Note: the PDK is modified. The flow below ran on IHP SG13G2 with a modified .lib file, in which the cells' delays, pin capacitances and power were randomly rescaled. The results are therefore not those of the original IHP SG13G2. The other PDK files (.lef, .gds, wire RC) are unchanged.

<file path="config.mk">
export PLATFORM = ihp-sg13g2
export DESIGN_NAME = frame_parser_crc16
export DESIGN_NICKNAME = d
export VERILOG_FILES = /design/src/rtl/frame_pkg.sv /design/src/rtl/frame_delay_line.sv /design/src/rtl/frame_parser_crc16.sv
export SDC_FILE = /design/constraint.sdc
export NUM_CORES = 1
export LEC_CHECK = 0
export BUFFER_PORTS_ARGS = -buffer_cell sg13g2_buf_4
export CAP_MARGIN = 40
export CORE_ASPECT_RATIO = 0.9
export CORE_UTILIZATION = 54
export DETAILED_ROUTE_END_ITERATION = 10
export LIB_FILES = /design/modified/sg13g2_stdcell_typ_1p20V_25C.lib
export PLACE_DENSITY = 0.87
export SYNTH_ARGS = -nofsm -noshare
export SYNTH_HDL_FRONTEND = slang
export SYNTH_SLANG_ARGS = --single-unit
</file>
<file path="constraint.sdc">
create_clock -name clk_in -period 1.3 [get_ports clk_in]
set_input_delay 0 -clock clk_in [delete_from_list [all_inputs] [get_ports clk_in]]
set_output_delay 0 -clock clk_in [all_outputs]
set_load 0.1 [all_outputs]
</file>
<file path="src/rtl/frame_pkg.sv">
// Shared types, constants and the CRC-16/CCITT word update for the frame parser.
package frame_pkg;

    typedef enum logic [1:0] {
        IDLE = 2'd0,
        HDR2 = 2'd1,
        CHAN = 2'd2,
        BODY = 2'd3
    } state_t;

    localparam logic [15:0] HDR_WORD_DEF  = 16'hE0E0;
    localparam logic [15:0] TAIL_WORD_DEF = 16'h0E0E;
    localparam logic [15:0] CRC16_POLY    = 16'h1021;
    localparam logic [15:0] CRC16_INIT    = 16'hFFFF;

    // One 16-bit word folded into the CRC, MSB first, no reflection.
    function automatic logic [15:0] crc16_word(input logic [15:0] crc,
                                               input logic [15:0] word);
        logic [15:0] c;
        c = crc;
        for (int i = 15; i >= 0; i--) begin
            if (c[15] ^ word[i]) begin
                c = {c[14:0], 1'b0} ^ CRC16_POLY;
            end else begin
                c = {c[14:0], 1'b0};
            end
        end
        return c;
    endfunction

endpackage

</file>
<file path="src/rtl/frame_delay_line.sv">
// Three-entry word delay line. Holds back the CRC word and the first tail
// word so that payload is only committed once it is known not to be trailer.
module frame_delay_line
    import frame_pkg::*;
#(
    parameter int DATA_W = 16
) (
    input  logic              clk_i,
    input  logic              rst_i,
    input  logic              clear_i,
    input  logic              push_i,
    input  logic [DATA_W-1:0] data_i,
    output logic [DATA_W-1:0] word0_o,      // newest entry
    output logic [DATA_W-1:0] word1_o,      // entry in front of the newest
    output logic [DATA_W-1:0] eject_data_o, // oldest entry
    output logic [1:0]        count_o,
    output logic              eject_o
);

    logic [DATA_W-1:0] line_q [3];
    logic [1:0]        count_q;

    // Shift on push; clear wipes contents and count at the start of a frame.
    always_ff @(posedge clk_i) begin
        if (rst_i || clear_i) begin
            for (int i = 0; i < 3; i++) begin
                line_q[i] <= '0;
            end
            count_q <= 2'd0;
        end else if (push_i) begin
            line_q[0] <= data_i;
            line_q[1] <= line_q[0];
            line_q[2] <= line_q[1];
            if (count_q != 2'd3) begin
                count_q <= count_q + 2'd1;
            end
        end
    end

    assign word0_o      = line_q[0];
    assign word1_o      = line_q[1];
    assign eject_data_o = line_q[2];
    assign count_o      = count_q;
    assign eject_o      = push_i && (count_q == 2'd3);

endmodule

</file>
<file path="src/rtl/frame_parser_crc16.sv">
// Frame receiver: header hunt, channel capture, payload buffering with a
// CRC-16/CCITT check, length checking and one packed record per good frame.
module frame_parser_crc16
    import frame_pkg::*;
#(
    parameter int          DATA_W    = 16,
    parameter int          MAX_WORDS = 8,
    parameter int          CH_W      = 8,
    parameter logic [15:0] HDR_WORD  = HDR_WORD_DEF,
    parameter logic [15:0] TAIL_WORD = TAIL_WORD_DEF,
    parameter logic [15:0] CRC_INIT  = CRC16_INIT,
    localparam int         LEN_W     = $clog2(MAX_WORDS + 1),
    localparam int         OUT_W     = LEN_W + CH_W + MAX_WORDS * DATA_W
) (
    input  logic              clk_in,
    input  logic              rst,
    input  logic [DATA_W-1:0] data_in,
    input  logic              data_valid,
    input  logic              fifo_full,
    output logic [OUT_W-1:0]  fifo_w_data,
    output logic              fifo_w_enable,
    output logic              crc_err,
    output logic              len_err,
    output logic              ovf_err,
    output logic              busy
);

    // Body word counter must reach MAX_WORDS+3 and still form body_cnt+1.
    localparam int CNT_W = $clog2(MAX_WORDS + 5);
    localparam logic [CNT_W-1:0] CNT_SAT  = CNT_W'(MAX_WORDS + 3);
    localparam logic [CNT_W-1:0] CNT_OVER = CNT_W'(MAX_WORDS + 2);

    state_t              state_q;
    logic [CH_W-1:0]     chan_q;
    logic [15:0]         crc_q;
    logic [CNT_W-1:0]    body_cnt_q;
    logic [DATA_W-1:0]   payload_q [MAX_WORDS];
    logic [OUT_W-1:0]    fifo_w_data_q;
    logic                fifo_w_enable_q;
    logic                crc_err_q;
    logic                len_err_q;
    logic                ovf_err_q;

    logic                dl_clear;
    logic                dl_push;
    logic [DATA_W-1:0]   dl_w0;
    logic [DATA_W-1:0]   dl_w1;
    logic [DATA_W-1:0]   dl_eject_data;
    logic [1:0]          dl_cnt;
    logic                dl_eject;

    logic [15:0]         crc_d;
    logic [CNT_W-1:0]    slot_idx;
    logic [CNT_W-1:0]    len_full;
    logic                tail_hit;
    logic                body_accept;
    logic [DATA_W-1:0]   slot_d [MAX_WORDS];
    logic [MAX_WORDS*DATA_W-1:0] payload_packed;
    logic [OUT_W-1:0]    record_d;

    assign body_accept = data_valid && (state_q == BODY);
    assign dl_push     = body_accept;
    assign dl_clear    = data_valid && (state_q == CHAN);

    frame_delay_line #(
        .DATA_W (DATA_W)
    ) u_delay (
        .clk_i        (clk_in),
        .rst_i        (rst),
        .clear_i      (dl_clear),
        .push_i       (dl_push),
        .data_i       (data_in),
        .word0_o      (dl_w0),
        .word1_o      (dl_w1),
        .eject_data_o (dl_eject_data),
        .count_o      (dl_cnt),
        .eject_o      (dl_eject)
    );

    // Next CRC, payload slot and tail detection for the word being accepted.
    always_comb begin
        crc_d    = dl_eject ? crc16_word(crc_q, dl_eject_data[15:0]) : crc_q;
        slot_idx = body_cnt_q - CNT_W'(3);
        len_full = body_cnt_q - CNT_W'(2);
        tail_hit = (dl_cnt != 2'd0) && (dl_w0 == TAIL_WORD) && (data_in == TAIL_WORD);
    end

    // Payload buffer with the ejected word merged in, so the record built at
    // the tail edge already contains the last payload word.
    generate
        for (genvar gi = 0; gi < MAX_WORDS; gi++) begin : g_slot
            assign slot_d[gi] = (dl_eject && (slot_idx == CNT_W'(gi))) ? dl_eject_data
                                                                        : payload_q[gi];
            assign payload_packed[(MAX_WORDS-gi)*DATA_W-1 -: DATA_W] = slot_d[gi];

            // Slot storage: cleared on reset and at channel capture.
            always_ff @(posedge clk_in) begin
                if (rst || dl_clear) begin
                    payload_q[gi] <= '0;
                end else if (body_accept) begin
                    payload_q[gi] <= slot_d[gi];
                end
            end
        end
    endgenerate

    assign record_d = {LEN_W'(len_full), chan_q, payload_packed};

    // Frame state machine with registered result pulses.
    always_ff @(posedge clk_in) begin
        if (rst) begin
            state_q         <= IDLE;
            chan_q          <= '0;
            crc_q           <= '0;
            body_cnt_q      <= '0;
            fifo_w_data_q   <= '0;
            fifo_w_enable_q <= 1'b0;
            crc_err_q       <= 1'b0;
            len_err_q       <= 1'b0;
            ovf_err_q       <= 1'b0;
        end else begin
            fifo_w_enable_q <= 1'b0;
            crc_err_q       <= 1'b0;
            len_err_q       <= 1'b0;
            ovf_err_q       <= 1'b0;
            if (data_valid) begin
                case (state_q)
                    IDLE: begin
                        if (data_in == HDR_WORD) begin
                            state_q <= HDR2;
                        end
                    end
                    HDR2: begin
                        state_q <= (data_in == HDR_WORD) ? CHAN : IDLE;
                    end
                    CHAN: begin
                        chan_q     <= data_in[CH_W-1:0];
                        crc_q      <= CRC_INIT;
                        body_cnt_q <= '0;
                        state_q    <= BODY;
                    end
                    BODY: begin
                        crc_q <= crc_d;
                        if (body_cnt_q != CNT_SAT) begin
                            body_cnt_q <= body_cnt_q + CNT_W'(1);
                        end
                        if (tail_hit) begin
                            state_q <= IDLE;
                            // Fewer than one payload word in front of CRC + tail.
                            if (body_cnt_q < CNT_W'(3)) begin
                                len_err_q <= 1'b1;
                            end else if (crc_d != dl_w1[15:0]) begin
                                crc_err_q <= 1'b1;
                            end else if (fifo_full) begin
                                ovf_err_q <= 1'b1;
                            end else begin
                                fifo_w_enable_q <= 1'b1;
                                fifo_w_data_q   <= record_d;
                            end
                        end else if (body_cnt_q >= CNT_OVER) begin
                            len_err_q <= 1'b1;
                            state_q   <= IDLE;
                        end
                    end
                    default: state_q <= IDLE;
                endcase
            end
        end
    end

    assign fifo_w_data   = fifo_w_data_q;
    assign fifo_w_enable = fifo_w_enable_q;
    assign crc_err       = crc_err_q;
    assign len_err       = len_err_q;
    assign ovf_err       = ovf_err_q;
    assign busy          = (state_q != IDLE);

endmodule
</file>
<file path="ihp-sg13g2_excerpts/config.mk">
# From ihp-sg13g2/config.mk (excerpt)
# The design's config.mk overrides what is set with ?=.
export DONT_USE_CELLS += \
sg13g2_lgcp_1 \
sg13g2_sighold \
sg13g2_slgcp_1 \
sg13g2_dfrbp_2
export MIN_ROUTING_LAYER    ?= Metal2
export MAX_ROUTING_LAYER    ?= Metal5
</file>
<file path="ihp-sg13g2_excerpts/tech.lef">
# From ihp-sg13g2/lef/sg13g2_tech.lef (excerpt)
LAYER Metal1
  TYPE ROUTING ;
  DIRECTION HORIZONTAL ;
  PITCH 0.42 ;
  WIDTH 0.16 ;
END Metal1
LAYER Metal2
  TYPE ROUTING ;
  DIRECTION VERTICAL ;
  PITCH 0.48 ;
  WIDTH 0.20 ;
END Metal2
LAYER Metal3
  TYPE ROUTING ;
  DIRECTION HORIZONTAL ;
  PITCH 0.42 ;
  WIDTH 0.20 ;
END Metal3
LAYER Metal4
  TYPE ROUTING ;
  DIRECTION VERTICAL ;
  PITCH 0.48 ;
  WIDTH 0.20 ;
END Metal4
LAYER Metal5
  TYPE ROUTING ;
  DIRECTION HORIZONTAL ;
  PITCH 0.42 ;
  WIDTH 0.20 ;
END Metal5
# From ihp-sg13g2/lef/sg13g2_stdcell.lef (excerpt)
SITE CoreSite
  CLASS CORE ;
  SIZE 0.48 BY 3.78 ;
END CoreSite
</file>
<file path="ihp-sg13g2_excerpts/setRC.tcl">
# From ihp-sg13g2/setRC.tcl (excerpt)
# Resistance in kohm and capacitance in pF, per um of wire. Final timing uses extracted values instead.
set_layer_rc -layer Metal2 -resistance 2.53519E-03 -capacitance 1.69121E-04
set_layer_rc -layer Metal3 -resistance 1.54329E-03 -capacitance 1.82832E-04
set_layer_rc -layer Metal4 -resistance 6.31424E-04 -capacitance 1.66454E-04
set_layer_rc -layer Metal5 -resistance 6.84051E-04 -capacitance 8.57431E-05
set_wire_rc -signal -resistance 2.07259E-03 -capacitance 1.73072E-04
set_wire_rc -clock -resistance 2.48603E-03 -capacitance 1.44812E-04
</file>
<file path="ihp-sg13g2_excerpts/modified/cells.lib">
/* Modified .lib (not the original IHP SG13G2 values) */
/* Excerpt of the modified library that the flow read. It holds, for a selection of cell families,
   the type with the most instances after synthesis of run 1. It also covers part of the worst setup
   path after layout of run 1. Delay tables are given for some arcs of that path, cut to the rows
   and columns near its slews and loads. Where several tables fit an arc's edges, the slowest sets
   its delay; tables that set no delay on this path are left out. The other tables are samples, cut
   to their first index points. Other cells, attributes and tables are omitted. */
/* /design/modified/sg13g2_stdcell_typ_1p20V_25C.lib (modified) */
library (sg13g2_stdcell_typ_1p20V_25C) {
  delay_model : table_lookup;
  capacitive_load_unit (1,pf);
  leakage_power_unit : "1pW";
  time_unit : "1ns";
  voltage_unit : "1V";
  input_threshold_pct_fall : 50;
  input_threshold_pct_rise : 50;
  nom_voltage : 1.2;
  output_threshold_pct_fall : 50;
  output_threshold_pct_rise : 50;
  slew_lower_threshold_pct_fall : 20;
  slew_lower_threshold_pct_rise : 20;
  slew_upper_threshold_pct_fall : 80;
  slew_upper_threshold_pct_rise : 80;
  power_lut_template (POWER_7x7ds1) {
    variable_1 : input_transition_time;
    variable_2 : total_output_net_capacitance;
  }
  lu_table_template (TIMING_DELAY_7x7ds1) {
    variable_1 : input_net_transition;
    variable_2 : total_output_net_capacitance;
  }
  power_lut_template (passive_POWER_7x1ds1) {
    variable_1 : input_transition_time;
  }
  cell (sg13g2_a22oi_1) {
    area : 10.8486;
    cell_leakage_power : 293.005;
    pin (Y) {
      direction : "output";
      function : "!((A1*A2)+(B1*B2))";
      max_capacitance : 0.3;
      timing () {
        related_pin : "A1";
        timing_sense : negative_unate;
        timing_type : combinational;
        cell_rise (TIMING_DELAY_7x7ds1) {
          index_1 ("0.0186, 0.0966");
          index_2 ("0.001, 0.0234, 0.039");
          values ( \
            "0.0297414, 0.102053, 0.151658", \
            "0.0451154, 0.120371, 0.170181" \
          );
        }
      }
      internal_power () {
        related_pin : "B2";
        rise_power (POWER_7x7ds1) {
          index_1 ("0.0186, 0.0966");
          index_2 ("0.001, 0.0234, 0.039");
          values ( \
            "0.00433813, 0.00474777, 0.004728", \
            "0.0038942, 0.0043687, 0.00446999" \
          );
        }
      }
    }
    pin (A1) {
      direction : "input";
      capacitance : 0.00232771;
      rise_capacitance : 0.00231043;
      fall_capacitance : 0.00234499;
    }
    pin (A2) {
      direction : "input";
      capacitance : 0.00232177;
      rise_capacitance : 0.0023603;
      fall_capacitance : 0.00228325;
    }
    pin (B1) {
      direction : "input";
      capacitance : 0.0022784;
      rise_capacitance : 0.00238129;
      fall_capacitance : 0.00217553;
    }
    pin (B2) {
      direction : "input";
      capacitance : 0.00226154;
      rise_capacitance : 0.00230909;
      fall_capacitance : 0.002214;
    }
  }
  cell (sg13g2_and2_1) {
    area : 9.072;
    cell_leakage_power : 180.269;
    pin (X) {
      direction : "output";
      function : "(A*B)";
      max_capacitance : 0.3;
    }
    pin (A) {
      direction : "input";
      capacitance : 0.00236458;
      rise_capacitance : 0.00236626;
      fall_capacitance : 0.00236289;
    }
    pin (B) {
      direction : "input";
      capacitance : 0.00235859;
      rise_capacitance : 0.00240823;
      fall_capacitance : 0.00230895;
    }
  }
  cell (sg13g2_and4_1) {
    area : 14.5152;
    pin (X) {
      direction : "output";
      function : "(A*B*C*D)";
      max_capacitance : 0.3;
      timing () {
        related_pin : "B";
        timing_sense : positive_unate;
        timing_type : combinational;
        cell_rise (TIMING_DELAY_7x7ds1) {
          index_1 ("0.0186, 0.0966");
          index_2 ("0.001, 0.0234");
          values ( \
            "0.0956873, 0.158098", \
            "0.117784, 0.180409" \
          );
        }
      }
    }
    pin (A) {
      direction : "input";
      capacitance : 0.00220389;
      rise_capacitance : 0.00219145;
      fall_capacitance : 0.00221632;
    }
    pin (B) {
      direction : "input";
      capacitance : 0.00232108;
      rise_capacitance : 0.00235314;
      fall_capacitance : 0.00228902;
    }
    pin (C) {
      direction : "input";
      capacitance : 0.00231681;
      rise_capacitance : 0.00235752;
      fall_capacitance : 0.00227609;
    }
    pin (D) {
      direction : "input";
      capacitance : 0.00232421;
      rise_capacitance : 0.0023737;
      fall_capacitance : 0.00227471;
    }
  }
  cell (sg13g2_buf_1) {
    area : 7.2576;
    cell_leakage_power : 177.61;
    pin (X) {
      direction : "output";
      function : "A";
      max_capacitance : 0.3;
      timing () {
        related_pin : "A";
        timing_sense : positive_unate;
        timing_type : combinational;
        cell_fall (TIMING_DELAY_7x7ds1) {
          index_1 ("0.0186, 0.0966, 0.174");
          index_2 ("0.001, 0.0234");
          values ( \
            "0.0289841, 0.0593401", \
            "0.0470147, 0.0781748", \
            "0.0579816, 0.0899052" \
          );
        }
      }
    }
    pin (A) {
      direction : "input";
      capacitance : 0.00172018;
      rise_capacitance : 0.00174247;
      fall_capacitance : 0.00169788;
    }
  }
  cell (sg13g2_dfrbpq_1) {
    area : 48.9888;
    cell_leakage_power : 1005.72;
    pin (Q) {
      direction : "output";
      function : "IQ";
      max_capacitance : 0.3;
      timing () {
        related_pin : "CLK";
        timing_sense : non_unate;
        timing_type : rising_edge;
        cell_rise (TIMING_DELAY_7x7ds1) {
          index_1 ("0.0186, 0.0966");
          index_2 ("0.001, 0.0234");
          values ( \
            "0.0953503, 0.135149", \
            "0.118269, 0.158418" \
          );
        }
      }
    }
    pin (CLK) {
      direction : "input";
      capacitance : 0.00221574;
      rise_capacitance : 0.00237548;
      fall_capacitance : 0.00202938;
      internal_power () {
        rise_power (passive_POWER_7x1ds1) {
          index_1 ("0.0186, 0.0966");
          values ( \
            "0.0178958, 0.01727" \
          );
        }
      }
    }
    pin (D) {
      direction : "input";
      capacitance : 0.0011357;
      rise_capacitance : 0.00112762;
      fall_capacitance : 0.00114378;
    }
    pin (RESET_B) {
      direction : "input";
      capacitance : 0.00406933;
      rise_capacitance : 0.00407727;
      fall_capacitance : 0.0040627;
    }
    ff (IQ,IQN) {
      clear : "RESET_B'";
      clocked_on : "CLK";
      next_state : "D";
    }
  }
  cell (sg13g2_inv_1) {
    area : 5.4432;
    cell_leakage_power : 165.698;
    pin (Y) {
      direction : "output";
      function : "!(A)";
      max_capacitance : 0.3;
      timing () {
        related_pin : "A";
        timing_sense : negative_unate;
        timing_type : combinational;
        cell_rise (TIMING_DELAY_7x7ds1) {
          index_1 ("0.0186, 0.0966");
          index_2 ("0.001, 0.0234");
          values ( \
            "0.0178913, 0.0738603", \
            "0.0346551, 0.11082" \
          );
        }
      }
    }
    pin (A) {
      direction : "input";
      capacitance : 0.00252336;
      rise_capacitance : 0.0025689;
      fall_capacitance : 0.00247782;
    }
  }
  cell (sg13g2_mux2_1) {
    area : 18.144;
    cell_leakage_power : 458.191;
    pin (X) {
      direction : "output";
      function : "(!S*A0)+(S*A1)";
      max_capacitance : 0.3;
      timing () {
        related_pin : "S";
        timing_sense : negative_unate;
        timing_type : combinational;
        when : "(A0 * !A1)";
        cell_rise (TIMING_DELAY_7x7ds1) {
          index_1 ("0.0186, 0.0966, 0.174");
          index_2 ("0.001, 0.0234");
          values ( \
            "0.100539, 0.160779", \
            "0.129511, 0.189842", \
            "0.147529, 0.207837" \
          );
        }
      }
      internal_power () {
        related_pin : "S";
        rise_power (POWER_7x7ds1) {
          index_1 ("0.0186, 0.0966");
          index_2 ("0.001, 0.0234");
          values ( \
            "0.00989368, 0.0103085", \
            "0.00979412, 0.0101879" \
          );
        }
      }
    }
    pin (A0) {
      direction : "input";
      capacitance : 0.00236347;
      rise_capacitance : 0.00239956;
      fall_capacitance : 0.00232737;
    }
    pin (A1) {
      direction : "input";
      capacitance : 0.00245192;
      rise_capacitance : 0.00248787;
      fall_capacitance : 0.00241597;
    }
    pin (S) {
      direction : "input";
      capacitance : 0.00429276;
      rise_capacitance : 0.0043321;
      fall_capacitance : 0.00425343;
    }
  }
  cell (sg13g2_nand2_1) {
    area : 7.2576;
    cell_leakage_power : 190.927;
    pin (Y) {
      direction : "output";
      function : "!(A*B)";
      max_capacitance : 0.3;
    }
    pin (A) {
      direction : "input";
      capacitance : 0.00236646;
      rise_capacitance : 0.00240066;
      fall_capacitance : 0.00233226;
    }
    pin (B) {
      direction : "input";
      capacitance : 0.00244206;
      rise_capacitance : 0.00253874;
      fall_capacitance : 0.00234536;
    }
  }
  cell (sg13g2_nand4_1) {
    area : 10.8864;
    pin (Y) {
      direction : "output";
      function : "!(A*B*C*D)";
      max_capacitance : 0.3;
      timing () {
        related_pin : "D";
        timing_sense : negative_unate;
        timing_type : combinational;
        cell_fall (TIMING_DELAY_7x7ds1) {
          index_1 ("0.0186, 0.0966, 0.174");
          index_2 ("0.001, 0.0234");
          values ( \
            "0.0506033, 0.159143", \
            "0.0663643, 0.176891", \
            "0.077165, 0.191196" \
          );
        }
      }
    }
    pin (A) {
      direction : "input";
      capacitance : 0.00235424;
      rise_capacitance : 0.00238003;
      fall_capacitance : 0.00232846;
    }
    pin (B) {
      direction : "input";
      capacitance : 0.00246848;
      rise_capacitance : 0.00254772;
      fall_capacitance : 0.00238923;
    }
    pin (C) {
      direction : "input";
      capacitance : 0.00248384;
      rise_capacitance : 0.0025735;
      fall_capacitance : 0.00239417;
    }
    pin (D) {
      direction : "input";
      capacitance : 0.00245946;
      rise_capacitance : 0.00255944;
      fall_capacitance : 0.00235948;
    }
  }
  cell (sg13g2_nor2b_1) {
    area : 9.072;
    cell_leakage_power : 192.782;
    pin (Y) {
      direction : "output";
      function : "!(A+!B_N)";
      max_capacitance : 0.3;
      timing () {
        related_pin : "A";
        timing_sense : negative_unate;
        timing_type : combinational;
        cell_rise (TIMING_DELAY_7x7ds1) {
          index_1 ("0.0186, 0.0966");
          index_2 ("0.001, 0.0234, 0.039");
          values ( \
            "0.0243722, 0.115981, 0.178197", \
            "0.0401953, 0.140318, 0.202614" \
          );
        }
      }
    }
    pin (A) {
      direction : "input";
      capacitance : 0.00295271;
      rise_capacitance : 0.00302735;
      fall_capacitance : 0.00287808;
    }
    pin (B_N) {
      direction : "input";
      capacitance : 0.00228859;
      rise_capacitance : 0.00231909;
      fall_capacitance : 0.0022581;
    }
  }
  cell (sg13g2_o21ai_1) {
    area : 9.072;
    cell_leakage_power : 168.431;
    pin (Y) {
      direction : "output";
      function : "!((A1+A2)*B1)";
      max_capacitance : 0.3;
      timing () {
        related_pin : "A1";
        timing_sense : negative_unate;
        timing_type : combinational;
        cell_rise (TIMING_DELAY_7x7ds1) {
          index_1 ("0.0186, 0.0966");
          index_2 ("0.001, 0.0234");
          values ( \
            "0.0695152, 0.232572", \
            "0.0991622, 0.266273" \
          );
        }
      }
    }
    pin (A1) {
      direction : "input";
      capacitance : 0.00242752;
      rise_capacitance : 0.00249421;
      fall_capacitance : 0.00236082;
    }
    pin (A2) {
      direction : "input";
      capacitance : 0.00240523;
      rise_capacitance : 0.00253983;
      fall_capacitance : 0.00227064;
    }
    pin (B1) {
      direction : "input";
      capacitance : 0.00231093;
      rise_capacitance : 0.00237573;
      fall_capacitance : 0.00224614;
    }
  }
  cell (sg13g2_or2_1) {
    area : 9.072;
    cell_leakage_power : 141.321;
    pin (X) {
      direction : "output";
      function : "(A+B)";
      max_capacitance : 0.3;
    }
    pin (A) {
      direction : "input";
      capacitance : 0.0017775;
      rise_capacitance : 0.0017707;
      fall_capacitance : 0.0017843;
    }
    pin (B) {
      direction : "input";
      capacitance : 0.00165393;
      rise_capacitance : 0.00169125;
      fall_capacitance : 0.00161659;
    }
  }
  cell (sg13g2_or4_1) {
    area : 14.5152;
    pin (X) {
      direction : "output";
      function : "(A+B+C+D)";
      max_capacitance : 0.3;
      timing () {
        related_pin : "C";
        timing_sense : positive_unate;
        timing_type : combinational;
        cell_fall (TIMING_DELAY_7x7ds1) {
          index_1 ("0.0186, 0.0966, 0.174");
          index_2 ("0.001, 0.0234");
          values ( \
            "0.126341, 0.192187", \
            "0.145817, 0.212149", \
            "0.162056, 0.229036" \
          );
        }
      }
    }
    pin (A) {
      direction : "input";
      capacitance : 0.00186325;
      rise_capacitance : 0.00187273;
      fall_capacitance : 0.00185377;
    }
    pin (B) {
      direction : "input";
      capacitance : 0.00179795;
      rise_capacitance : 0.00182322;
      fall_capacitance : 0.00177268;
    }
    pin (C) {
      direction : "input";
      capacitance : 0.00177436;
      rise_capacitance : 0.00181107;
      fall_capacitance : 0.00173766;
    }
    pin (D) {
      direction : "input";
      capacitance : 0.00171525;
      rise_capacitance : 0.00179033;
      fall_capacitance : 0.00164017;
    }
  }
  cell (sg13g2_tiehi) {
    area : 7.2576;
    cell_leakage_power : 135.875;
    pin (L_HI) {
      direction : "output";
      function : "1";
    }
  }
  cell (sg13g2_xnor2_1) {
    area : 14.5152;
    cell_leakage_power : 288.255;
    pin (Y) {
      direction : "output";
      function : "!(A^B)";
      max_capacitance : 0.3;
      timing () {
        related_pin : "B";
        timing_sense : positive_unate;
        timing_type : combinational;
        when : "A";
        cell_fall (TIMING_DELAY_7x7ds1) {
          index_1 ("0.0186, 0.0966, 0.174");
          index_2 ("0.001, 0.0234");
          values ( \
            "0.0489191, 0.110969", \
            "0.0706914, 0.134382", \
            "0.0848286, 0.149306" \
          );
        }
      }
    }
    pin (A) {
      direction : "input";
      capacitance : 0.00393525;
      rise_capacitance : 0.00395849;
      fall_capacitance : 0.00391202;
    }
    pin (B) {
      direction : "input";
      capacitance : 0.00356182;
      rise_capacitance : 0.00357673;
      fall_capacitance : 0.00354691;
    }
  }
}
</file>
(results with the modified .lib)
# ---- Use of the excerpt's cells after synthesis of run 1
# cell count area_um2
set synth_cells_by_type {}
lappend synth_cells_by_type {dfrbpq_1 352 17244.1}
lappend synth_cells_by_type {nand2_1 206 1495.1}
lappend synth_cells_by_type {buf_1 201 1458.8}
lappend synth_cells_by_type {inv_1 197 1072.3}
lappend synth_cells_by_type {a22oi_1 183 1985.3}
lappend synth_cells_by_type {nor2b_1 154 1397.1}
lappend synth_cells_by_type {mux2_1 148 2685.3}
lappend synth_cells_by_type {xnor2_1 58 841.9}
lappend synth_cells_by_type {o21ai_1 31 281.2}
lappend synth_cells_by_type {and2_1 18 163.3}
lappend synth_cells_by_type {nand4_1 16 174.2}
lappend synth_cells_by_type {and4_1 6 87.1}
lappend synth_cells_by_type {or2_1 6 54.4}
lappend synth_cells_by_type {or4_1 5 72.6}
lappend synth_cells_by_type {tiehi 1 7.3}
lappend synth_cells_by_type {{other types (17)} 430 4815.4}
lappend synth_cells_by_type {total 2012 33835.3}

# ---- Worst setup path after layout of run 1, arc by arc
# Extracted parasitics: loads include the wires, and delays are computed at the effective capacitance, not at the whole load.
dict set report layout_path_start {
  path_kind {register to register}
  launch_clock_arrival_ns 0.1499
}
# cell arc edges wire_delay_in_ns in_slew_ns output_load_pF cell_delay_ns out_arrival_ns
set layout_path_arcs {}
lappend layout_path_arcs {dfrbpq_1 {CLK -> Q} {rise -> rise} 0.0000 0.0121 0.0094 0.1084 0.2583}
lappend layout_path_arcs {xor2_1 {B -> X} {rise -> rise} 0.0001 0.0293 0.0130 0.1008 0.3592}
lappend layout_path_arcs {buf_1 {A -> X} {rise -> rise} 0.0002 0.0889 0.0034 0.0477 0.4072}
lappend layout_path_arcs {buf_2 {A -> X} {rise -> rise} 0.0000 0.0145 0.0077 0.0353 0.4425}
lappend layout_path_arcs {xnor2_1 {A -> Y} {rise -> fall} 0.0001 0.0148 0.0074 0.0505 0.4931}
lappend layout_path_arcs {xnor2_1 {B -> Y} {fall -> fall} 0.0001 0.0424 0.0113 0.0842 0.5774}
lappend layout_path_arcs {buf_1 {A -> X} {fall -> fall} 0.0001 0.0562 0.0092 0.0489 0.6264}
lappend layout_path_arcs {buf_2 {A -> X} {fall -> fall} 0.0002 0.0210 0.0105 0.0411 0.6677}
lappend layout_path_arcs {or4_1 {B -> X} {fall -> fall} 0.0001 0.0157 0.0106 0.1653 0.8331}
lappend layout_path_arcs {nand3b_1 {B -> Y} {fall -> rise} 0.0001 0.0493 0.0085 0.0387 0.8720}
lappend layout_path_arcs {and4_1 {B -> X} {rise -> rise} 0.0001 0.0375 0.0102 0.1268 0.9989}
lappend layout_path_arcs {nand4_1 {D -> Y} {rise -> fall} 0.0002 0.0488 0.0084 0.0927 1.0918}
lappend layout_path_arcs {or4_1 {C -> X} {fall -> fall} 0.0001 0.0769 0.0063 0.1566 1.2485}
lappend layout_path_arcs {buf_2 {A -> X} {fall -> fall} 0.0001 0.0387 0.0153 0.0492 1.2978}
lappend layout_path_arcs {buf_16 {A -> X} {fall -> fall} 0.0002 0.0197 0.0834 0.0416 1.3396}
lappend layout_path_arcs {buf_16 {A -> X} {fall -> fall} 0.0037 0.0182 0.0442 0.0386 1.3819}
lappend layout_path_arcs {buf_16 {A -> X} {fall -> fall} 0.0012 0.0132 0.0388 0.0368 1.4200}
lappend layout_path_arcs {mux2_1 {S -> X} {fall -> rise} 0.0010 0.0126 0.0076 0.1161 1.5370}
dict set report layout_path_end {
  arrival_time_ns 1.5372
  required_time_ns 1.3728
  setup_slack_ns -0.1644
}

(results with the modified .lib)
==> impl_metrics.tcl, run 1 <==
set metrics [dict create \
    avgSynthCellArea_um2 16.8 \
    crit_path_end_kind "register" \
    clk_path_buf_depth 3 \
    grt_max_degree 9 \
    p_leak_nw 3320 \
    synth-seq-cells 352 \
    yosysTopAreaCell "dfrbpq_1" \
    synth.distinct_cells 32 \
    clock_tree.root_cell "buf_8" \
    synth_area_leaders "dfrbpq_1, mux2_1, a22oi_1" \
    power_density_nw_per_um2 812 \
    first_iter_violations 1260 \
    layout-drive-gt1-share 0.106 \
    power_mw 34.6 \
    cp.required_ns 1.37 \
    slew_headroom 0.879 \
    r2r_end "fifo_w_data[90]" \
    cts_max_level 3 \
    grt_pass1_vias 16028 \
    holdPathEnd "u_delay.count_o[0]" \
    coreArea_um2 61800 \
    die-area_um2 81400 \
    grt_pass1_wl_mm 113 \
    portBuffers 164 \
    grt_overflow 0 \
    timing.final.crit_share 1.13 \
    violations "setup timing" \
    num_vias 16197 \
    syn_inst 2012 \
    cts.sink_count 352 \
    fillers 2601 \
    finalClockSkew_ns 0.00710 \
    critPathLaunchType "register" \
    metal3_usage 0.175 \
    drv_fanout 0 \
    ir_drop_uv 25000 \
    die_h_um 272 \
    r2r-start "crc_q[15]" \
    min-delay-start "rst" \
    worstHoldPathCells 3 \
    num_io_pins 165 \
    metal2_usage 0.293 \
    numCtsBuffers 53 \
    synth_area_um2 33800 \
    tritoncts "done" \
    metal3_length_mm 31.0 \
    multi_input_area_um2 13000 \
    busiest_layer "Metal2" \
    grt.metal4_usage 0.0131 \
    critical_path_arrival_ns 1.54 \
    ant_nets 0 \
    regArea_um2 17200 \
    finalHoldViolCount 0 \
    grt_usage 0.117 \
    timing.fmax_ghz 0.683 \
    antenna_found_initial 0 \
    taps 0 \
    diodes 0 \
    setup_ws_ns -0.164 \
    r2r_slack_ns -0.16 \
    route.metal4.wl_mm 6.42 \
    globalplace.congestion 0.566 \
    dr.pass1.iters 5 \
    crit_path_start "crc_q[15]" \
    tightest_slew_ns 0.304 \
    worstSkewPairLatency_ns 0.15 \
    finalSetupViolCount 142 \
    cap_violations 0 \
    drc 0 \
    wire_per_inst_um 27.4 \
    dp_slack_ns -0.162 \
    worst_r2r_path_depth 17 \
    rsz0062_at_grt "yes" \
    start_util 0.548 \
    clkSlewWorstSetupHoldPaths_ns 0.01 \
    synth-seq-area-share 0.510 \
    finalNetCount 2750 \
    syn_to_final_growth_pct 26.0 \
    hpwl_mm 55.3 \
    drv_slew 0 \
    critPathKind "register to register" \
    wl_metal2_mm 37.4 \
    detail_route.wirelength_mm 75.0 \
    outcome "finished, violations left" \
    yosys.area.top_type_share 0.510 \
    layout_min_cycle_time_ns 1.46 \
    die_w_um 299 \
    cp_max_fo 6 \
    viasPerCell 5.93 \
    hold_class "input pin to register" \
    yosysWarnings 1 \
    rows 62 \
]
## final cells by class
cell class,instances,area share
clock buffer,57,0.0560
inverter,197,0.0251
multi-input combinational,1220,0.304
sequential,352,0.404
tie,352,0.0599
timing repair buffer,554,0.151
## cells in the final DEF, fill, tap and decap left out, drive strengths merged, types with 109 or more instances in the layout
master  synthesis  layout
a21oi         167     167
a22oi         183     183
buf           242     592
dfrbpq        352     352
inv           197     197
mux2          150     150
nand2         206     206
nand2b        109     109
nor2b         154     154
tiehi           1     352
## flip-flops by register name, indices dropped and copies added, names as in the netlist
signal / cells
fifo_w_data: 140
payload_q: 128
u_delay.line_q: 48
crc_q: 16
chan_q: 8
body_cnt_q: 4
state_q: 2
u_delay.count_o: 2
crc_err: 1
fifo_w_enable: 1
len_err: 1
ovf_err: 1
## cells by family (layout without fill, tap and decap cells)
| logic type | count (synthesis) | in the layout | share of synthesized area |
|---|---|---|---|
| simple gates | 602 | 602 | 0.153 |
| buf+inv | 439 | 808 | 0.108 |
| compound gates | 395 | 395 | 0.117 |
| flops | 352 | 352 | 0.510 |
| mux | 150 | 150 | 0.0805 |
| xor+xnor | 73 | 73 | 0.0313 |
| other cells | 1 | 352 | 0.000214 |
## repair_timing
item | 4_1_cts | 5_1_grt
resized for setup | 69 | 48
pin swaps | 20 | 24
endpoints found under the setup margin | 142 | 156
endpoints found under the hold margin | 27 | 0
setup buffers | 26 | 20
hold buffers | 19 | 0
## power by group
part           switching, mW  total [mW]  internal, mW
registers       0.0000000681        23.9          23.9
logic                  0.281       0.415         0.133
clock network           2.65        10.4          7.70
total                   2.93        34.6          31.7
## metal layers
layer / vias up / share of wire
Metal5: - / 0.0024
Metal4: 20 / 0.086
Metal3: 858 / 0.41
Metal2: 7366 / 0.50
Metal1: 7953 / -
## critical path: stages, from the launching register on
cell	delay, ns
dfrbpq_1	0.11
xor2_1	0.10
buf_1	0.05
buf_2	0.04
xnor2_1	0.05
xnor2_1	0.08
buf_1	0.05
buf_2	0.04
or4_1	0.17
nand3b_1	0.04
and4_1	0.13
nand4_1	0.09
or4_1	0.16
buf_2	0.05
buf_16	0.04
buf_16	0.04
buf_16	0.04
mux2_1	0.12
## worst max-delay path by stage
stage,cells after the start,endpoint,slack (ns)
3_3_place_gp,13,fifo_w_data[34],-0.09
2_1_floorplan,15,fifo_w_data[0],0.005
3_5_place_dp,12,fifo_w_data[27],-0.16
4_1_cts,15,fifo_w_data[125],-0.05
5_1_grt,17,fifo_w_data[103],-0.24
6_report,17,fifo_w_data[90],-0.16
## metrics by stage
step                      std cells  hold WS, ns  instance area, um2  TNS, ns   util
after floorplan                2363       0.0546               36400        0      -
after global placement         2624       0.0902               38700    -9.37  0.626
after detailed placement       2624       0.0913               38700   -17.64  0.626
after CTS                      2725        0.123               42000    -4.78  0.681
after global routing           2732        0.140               42600   -31.23  0.690
final                          2732        0.151               42600   -20.42  0.690
## cells in the mapped netlist
master,number
and4_1,6
or2_1,6
mux2_2,2
dfrbpq_1,352
nand2_1,206
nor2_1,37
nand3b_1,6
buf_1,201
buf_8,7
or4_1,5
nand3_1,9
a221oi_1,4
inv_1,197
nor2b_1,154
nand4_1,16
and2_1,18
or3_1,2
a21oi_1,167
buf_4,9
tiehi,1
nand2b_1,109
xor2_1,15
mux2_1,148
a22oi_1,183
nor3_1,17
buf_2,8
o21ai_1,31
and3_1,2
buf_16,17
a21o_1,10
nor4_1,9
xnor2_1,58
Power figures use the tool's default switching activity.
==> run 2, diff against run 1 <==
--- a/config.mk
+++ b/config.mk
@@ -14,4 +14,5 @@
 export PLACE_DENSITY = 0.87
 export SYNTH_ARGS = -nofsm -noshare
 export SYNTH_HDL_FRONTEND = slang
+export SYNTH_HIERARCHICAL = 1
 export SYNTH_SLANG_ARGS = --single-unit
(results with the modified .lib)
==> impl_metrics.tcl, run 2 <==
set metrics [dict create \
    outcome "finished, violations left" \
    violations "setup timing" \
    taps 0 \
    metal3_length_mm 31.1 \
    synth-seq-area-share 0.501 \
    worstHoldPathCells 3 \
    switching_share 0.0864 \
    cp.required_ns 1.38 \
    crit_path_end_kind "register" \
    coreArea_um2 62200 \
    switching_power_mw 3.00 \
    yosys_most_used_dff "dfrbpq_1" \
    die_h_um 274 \
    avgSynthCellArea_um2 16.8 \
    p_seq_frac 0.688 \
    fin_cells 2746 \
    crit_top_cell "buf_8" \
    synth-seq-cells 352 \
    grt_pass1_vias 16147 \
    first_iter_violations 1348 \
    power_density_nw_per_um2 814 \
    finalClockSkew_ns 0.00606 \
    globalplace.congestion 0.543 \
    cap_violations 0 \
    power_mw 34.7 \
    finalNetCount 2764 \
    synth_most_common_cell "dfrbpq_1" \
    largest_register_ffs 140 \
    grt_usage 0.117 \
    setup_ws_ns -0.0980 \
    num_vias 16358 \
    p_leak_nw 3320 \
    layout-drive-gt1-share 0.109 \
    synth.distinct_cells 34 \
    detail_route.wirelength_mm 76.4 \
    yosysWarnings 5 \
    worst_r2r_path_depth 18 \
    drv_fanout 0 \
    critPathLaunchType "register" \
    wl_metal2_mm 39.1 \
    pwr-share-comb 0.012 \
    grt_pass1_wl_mm 116 \
    max_stage_delay_ns 0.12 \
    placed_cell_area_um2 39100 \
    worst_hold_slack_ns 0.0206 \
    synth_area_leaders "dfrbpq_1, mux2_1, nand2_1" \
    diodes 0 \
    viasPerCell 5.96 \
    syn_inst 2051 \
    ir_drop_uv 21500 \
    finalHoldViolCount 0 \
    syn_to_final_growth_pct 23.8 \
    start_util 0.553 \
    clkSlewWorstSetupHoldPaths_ns 0.01 \
    synth_area_um2 34400 \
    numCtsBuffers 53 \
    fin_setup_tns_ns -9.77 \
    die_w_um 301 \
    drc 0 \
    drv_slew 0 \
    cp_num_cells 18 \
    final_cell_area_um2 42600 \
    finalSetupViolCount 140 \
    synthTopCellsByCount "dfrbpq_1, nand2_1, a21oi_1" \
    rsz0062_at_grt "yes" \
    worstSkewPairLatency_ns 0.15 \
    ant_nets 0 \
    layout_min_cycle_time_ns 1.40 \
    pwr-share-clk 0.300 \
    cts.sink_count 352 \
    route.metal4.wl_mm 6.09 \
    yosys.area.top_type_share 0.501 \
    critical_path_arrival_ns 1.48 \
    cts_max_level 3 \
    critical_path.cell_chain "and2_2, nand2_2, buf_8, inv_8, and3_2, nor2b_2, nand3b_1, mux2_1, nand4_1, mux2_1, o21ai_1, nor4_2, nand4_1, buf_2, buf_8, buf_8, buf_8, mux2_1" \
    grt_max_degree 9 \
    tightest_slew_ns 0.333 \
    timing.final.crit_share 1.08 \
    p_int_mw 31.7 \
    final_cell_mix "dfrbpq_1, tiehi, buf_1" \
    post-place-cells 2650 \
    wire_per_inst_um 27.8 \
    slew_headroom 0.867 \
    hpwl_mm 56.4 \
    critPathSlowestCell "and3_2" \
    clock_tree.root_cell "buf_8" \
    num_io_pins 165 \
    portBuffers 164 \
    path_buf_inv 6 \
    rows 62 \
    hold_class "input pin to register" \
    grt_overflow 0 \
    timing.fmax_ghz 0.715 \
    cp_max_fo 8 \
    die-area_um2 82600 \
    clk_path_buf_depth 3 \
    critPathKind "register to register" \
    yosysTopAreaCell "dfrbpq_1" \
    antenna_found_initial 0 \
    crit_family "simple AND/OR/NAND/NOR gates" \
    tritoncts "done" \
    dr.pass1.iters 5 \
]
-- run 2: changes by cell type after synthesis, moves of 11 or more --
| cell | before | now |
|---|---|---|
| nor2b_1 | 154 | 170 |
| nand2_1 | 206 | 264 |
| nand2b_1 | 109 | 137 |
| inv_1 | 197 | 155 |
| a22oi_1 | 183 | 131 |
| buf_1 | 201 | 179 |
| a21oi_1 | 167 | 198 |
| a221oi_1 | 4 | 15 |
-- run 2: final cells by class --
cell class	instances	area [um2]
Sequential cell	352	17200
Clock buffer	57	2390
Tie cell	352	2550
Inverter	155	862
Timing Repair Buffer	515	5770
Multi-Input combinational cell	1315	13800
Fill cell	2728	19600
-- run 2: kinds of logic (layout without fill, tap and decap cells) --
group	after synthesis	in the layout	synth area share
buffers and inverters	382	727	0.0990
xor gates and xnor gates	86	86	0.0363
AOI/OAI and AO/OA	380	380	0.111
and+or+nand+nor	700	700	0.173
DFF	352	352	0.501
muxes	149	149	0.0786
other	2	352	0.000422
-- run 2: final timing paths --
path | start | end | slack (ns)
max | state_q[1] | fifo_w_data[95] | -0.1
min | rst | body_cnt_q[0] | 0.02
max reg2reg | state_q[1] | fifo_w_data[95] | -0.1
min reg2reg | chan_q[4] | chan_q[4] | 0.16
-- run 2: per-stage QoR --
step	util	setup WS, ns
after global routing	0.685	-0.233
after floorplan	-	0.00286
after global placement	0.629	0.00688
after detailed placement	0.629	-0.0882
after CTS	0.681	-0.0492
final	0.685	-0.0980
-- run 2: routing by layer --
layer | track usage | share of wire | vias to the layer above
Metal5 | 0 | 0.0014 | -
Metal4 | 0.00998 | 0.080 | 29
Metal1 | - | - | 8041
Metal3 | 0.175 | 0.41 | 820
Metal2 | 0.292 | 0.51 | 7468
-- run 2: power groups by stage --
stage               Clock [mW]  Sequential, mW  Combinational, mW
finish                    10.4            23.9              0.416
global route              10.8            23.9              0.465
CTS                       10.4            23.9              0.378
detailed placement           0            24.0              0.333
global placement             0            24.0              0.326
floorplan                    0            24.0              0.230
-- run 2: timing repair --
item                                    4_1_cts  5_1_grt
endpoints found under the setup margin      132      196
pin swaps                                     2        7
resized for setup                            61       27
hold buffers                                 18        0
setup buffers                                19        4
hold endpoints to repair                     28        0
-- run 2: tightest hold or removal path, delay by kind of cell --
| kind | cells | cell delay [ns] |
|---|---|---|
| buffers and inverters | 2 | 0.12 |
| AO/OA/AOI/OAI | 1 | 0.02 |
==> run 3, diff against run 2 <==
--- a/config.mk
+++ b/config.mk
@@ -8,10 +8,10 @@
 export BUFFER_PORTS_ARGS = -buffer_cell sg13g2_buf_4
 export CAP_MARGIN = 40
 export CORE_ASPECT_RATIO = 0.9
-export CORE_UTILIZATION = 54
+export CORE_UTILIZATION = 60
 export DETAILED_ROUTE_END_ITERATION = 10
 export LIB_FILES = /design/modified/sg13g2_stdcell_typ_1p20V_25C.lib
-export PLACE_DENSITY = 0.87
+export PLACE_DENSITY = 0.91
 export SYNTH_ARGS = -nofsm -noshare
 export SYNTH_HDL_FRONTEND = slang
 export SYNTH_HIERARCHICAL = 1
==> constraint.sdc (replaced) <==
create_clock -name clk_in -period 1.6 [get_ports clk_in]
set_input_delay 0 -clock clk_in [delete_from_list [all_inputs] [get_ports clk_in]]
set_output_delay 0 -clock clk_in [all_outputs]
set_load 0.1 [all_outputs]
(results with the modified .lib)
==> impl_metrics.tcl, run 3 (synthesized netlist as in run 2, its figures left out) <==
set metrics [dict create \
    largest_register_ffs 140 \
    r2r-start "crc_q[14]" \
    first_iter_violations 1262 \
    final_cell_area_um2 41300 \
    worstSkewPairLatency_ns 0.15 \
    fin_cells 2667 \
    viasPerCell 6.04 \
    busiest_layer "Metal2" \
    min-delay-start "data_in[10]" \
    setup_ws_ns 0.0631 \
    cp.required_ns 1.68 \
    grt_max_degree 9 \
    cts_max_level 3 \
    die_w_um 287 \
    pwr-share-clk 0.300 \
    slew_headroom 0.878 \
    cp_max_fo 8 \
    dr.pass1.iters 5 \
    cts.sink_count 352 \
    multi_input_area_um2 13700 \
    finalSetupViolCount 0 \
    clk_path_buf_depth 3 \
    numCtsBuffers 53 \
    wire_per_inst_um 28.1 \
    layout-drive-gt1-share 0.0952 \
    hpwl_mm 55.1 \
    ant_nets 0 \
    portBuffers 164 \
    antenna_found_initial 0 \
    p_int_mw 25.8 \
    num_io_pins 165 \
    die-area_um2 75400 \
    crit_path_end_kind "register" \
    clkSlewWorstSetupHoldPaths_ns 0.01 \
    switching_share 0.0858 \
    grt_pass1_vias 15982 \
    drc 0 \
    drv_fanout 0 \
    start_util 0.612 \
    critPathLaunchType "register" \
    grt_overflow 0 \
    final_cell_mix "dfrbpq_1, tiehi, nand2_1" \
    p_leak_nw 2660 \
    switching_power_mw 2.42 \
    pwr-share-comb 0.012 \
    die_h_um 262 \
    drv_slew 0 \
    metal3_usage 0.187 \
    grt_pass1_wl_mm 115 \
    clock_tree.root_cell "buf_8" \
    critical_path_arrival_ns 1.61 \
    grt.metal4_usage 0.0141 \
    worst_hold_slack_ns 0.147 \
    timing.fmax_ghz 0.651 \
    hold_class "input pin to register" \
    regArea_um2 17200 \
    power_density_nw_per_um2 682 \
    detail_route.wirelength_mm 74.9 \
    timing.final.crit_share 0.961 \
    finalClockSkew_ns 0.00961 \
    tightest_slew_ns 0.306 \
    tritoncts "done" \
    grt_usage 0.128 \
    dp_slack_ns 0.00730 \
    outcome "finished, final reports clean" \
    post-place-cells 2588 \
    p_seq_frac 0.688 \
    taps 0 \
    coreArea_um2 56200 \
    finalNetCount 2685 \
    layout_min_cycle_time_ns 1.54 \
    num_vias 16106 \
    syn_to_final_growth_pct 20.1 \
    cap_violations 0 \
    finalHoldViolCount 0 \
    ir_drop_uv 16500 \
    metal2_usage 0.324 \
    rows 59 \
    diodes 0 \
    placed_cell_area_um2 38600 \
    fin_setup_tns_ns 0 \
    postLayoutCoreUtil 0.736 \
    fillers 2208 \
    crit_path_start "crc_q[14]" \
    globalplace.congestion 0.552 \
    critPathKind "register to register" \
    power_mw 28.2 \
]
==> run 3: changes by cell type in the layout (fill, tap and decap cells not counted), moves of 3 or more <==
cell,delta
buf_1,-45
buf_8,-18
buf_16,-8
buf_4,-6
buf_2,-3
==> run 3: power groups by stage <==
stage / combinational [mW] / sequential (mW) / clock, mW
6_report: 0.341 / 19.4 / 8.45
5_1_grt: 0.381 / 19.4 / 8.75
4_1_cts: 0.310 / 19.4 / 8.44
3_5_place_dp: 0.268 / 19.5 / 0
3_3_place_gp: 0.262 / 19.5 / 0
2_1_floorplan: 0.187 / 19.5 / 0
==> run 3: cell type report <==
class                           count  area share
Sequential cell                   352       0.417
Timing Repair Buffer              436       0.110
Multi-Input combinational cell   1315       0.333
Inverter                          155      0.0205
Tie cell                          352      0.0618
Clock buffer                       57      0.0578
==> run 3: path summary, 6_finish.rpt <==
| path | cells past startpoint | slack (ns) | end |
|---|---|---|---|
| setup / recovery | 13 | 0.06 | fifo_w_data[30] |
| hold / removal | 4 | 0.15 | u_delay/line_q[0][10] |
| setup reg to reg | 13 | 0.06 | fifo_w_data[30] |
| hold reg to reg | 2 | 0.16 | chan_q[7] |
==> run 3: critical path, stage by stage, from the launching register on <==
cell and delay, ns:
dfrbpq_1 0.13, xor2_1 0.10, xnor2_1 0.15, xor2_1 0.17, mux2_2 0.20, xnor2_1 0.06, nand4_1 0.09, nor4_2 0.09
nand4_1 0.08, buf_2 0.05, buf_2 0.07, buf_2 0.07, buf_1 0.08, mux2_1 0.12
==> run 3: layer usage <==
metal,share of wire,wire (um)
Metal2,0.50,37200
Metal3,0.41,30700
Metal4,0.092,6880
Metal5,0.00063,47
==> run 3: what timing repair did <==
action / CTS / global route
hold buffers: 19 / 0
setup endpoints to repair: 0 / 142
hold endpoints to repair: 32 / 0
setup buffers: 0 / 3
gates resized for setup: 0 / 14
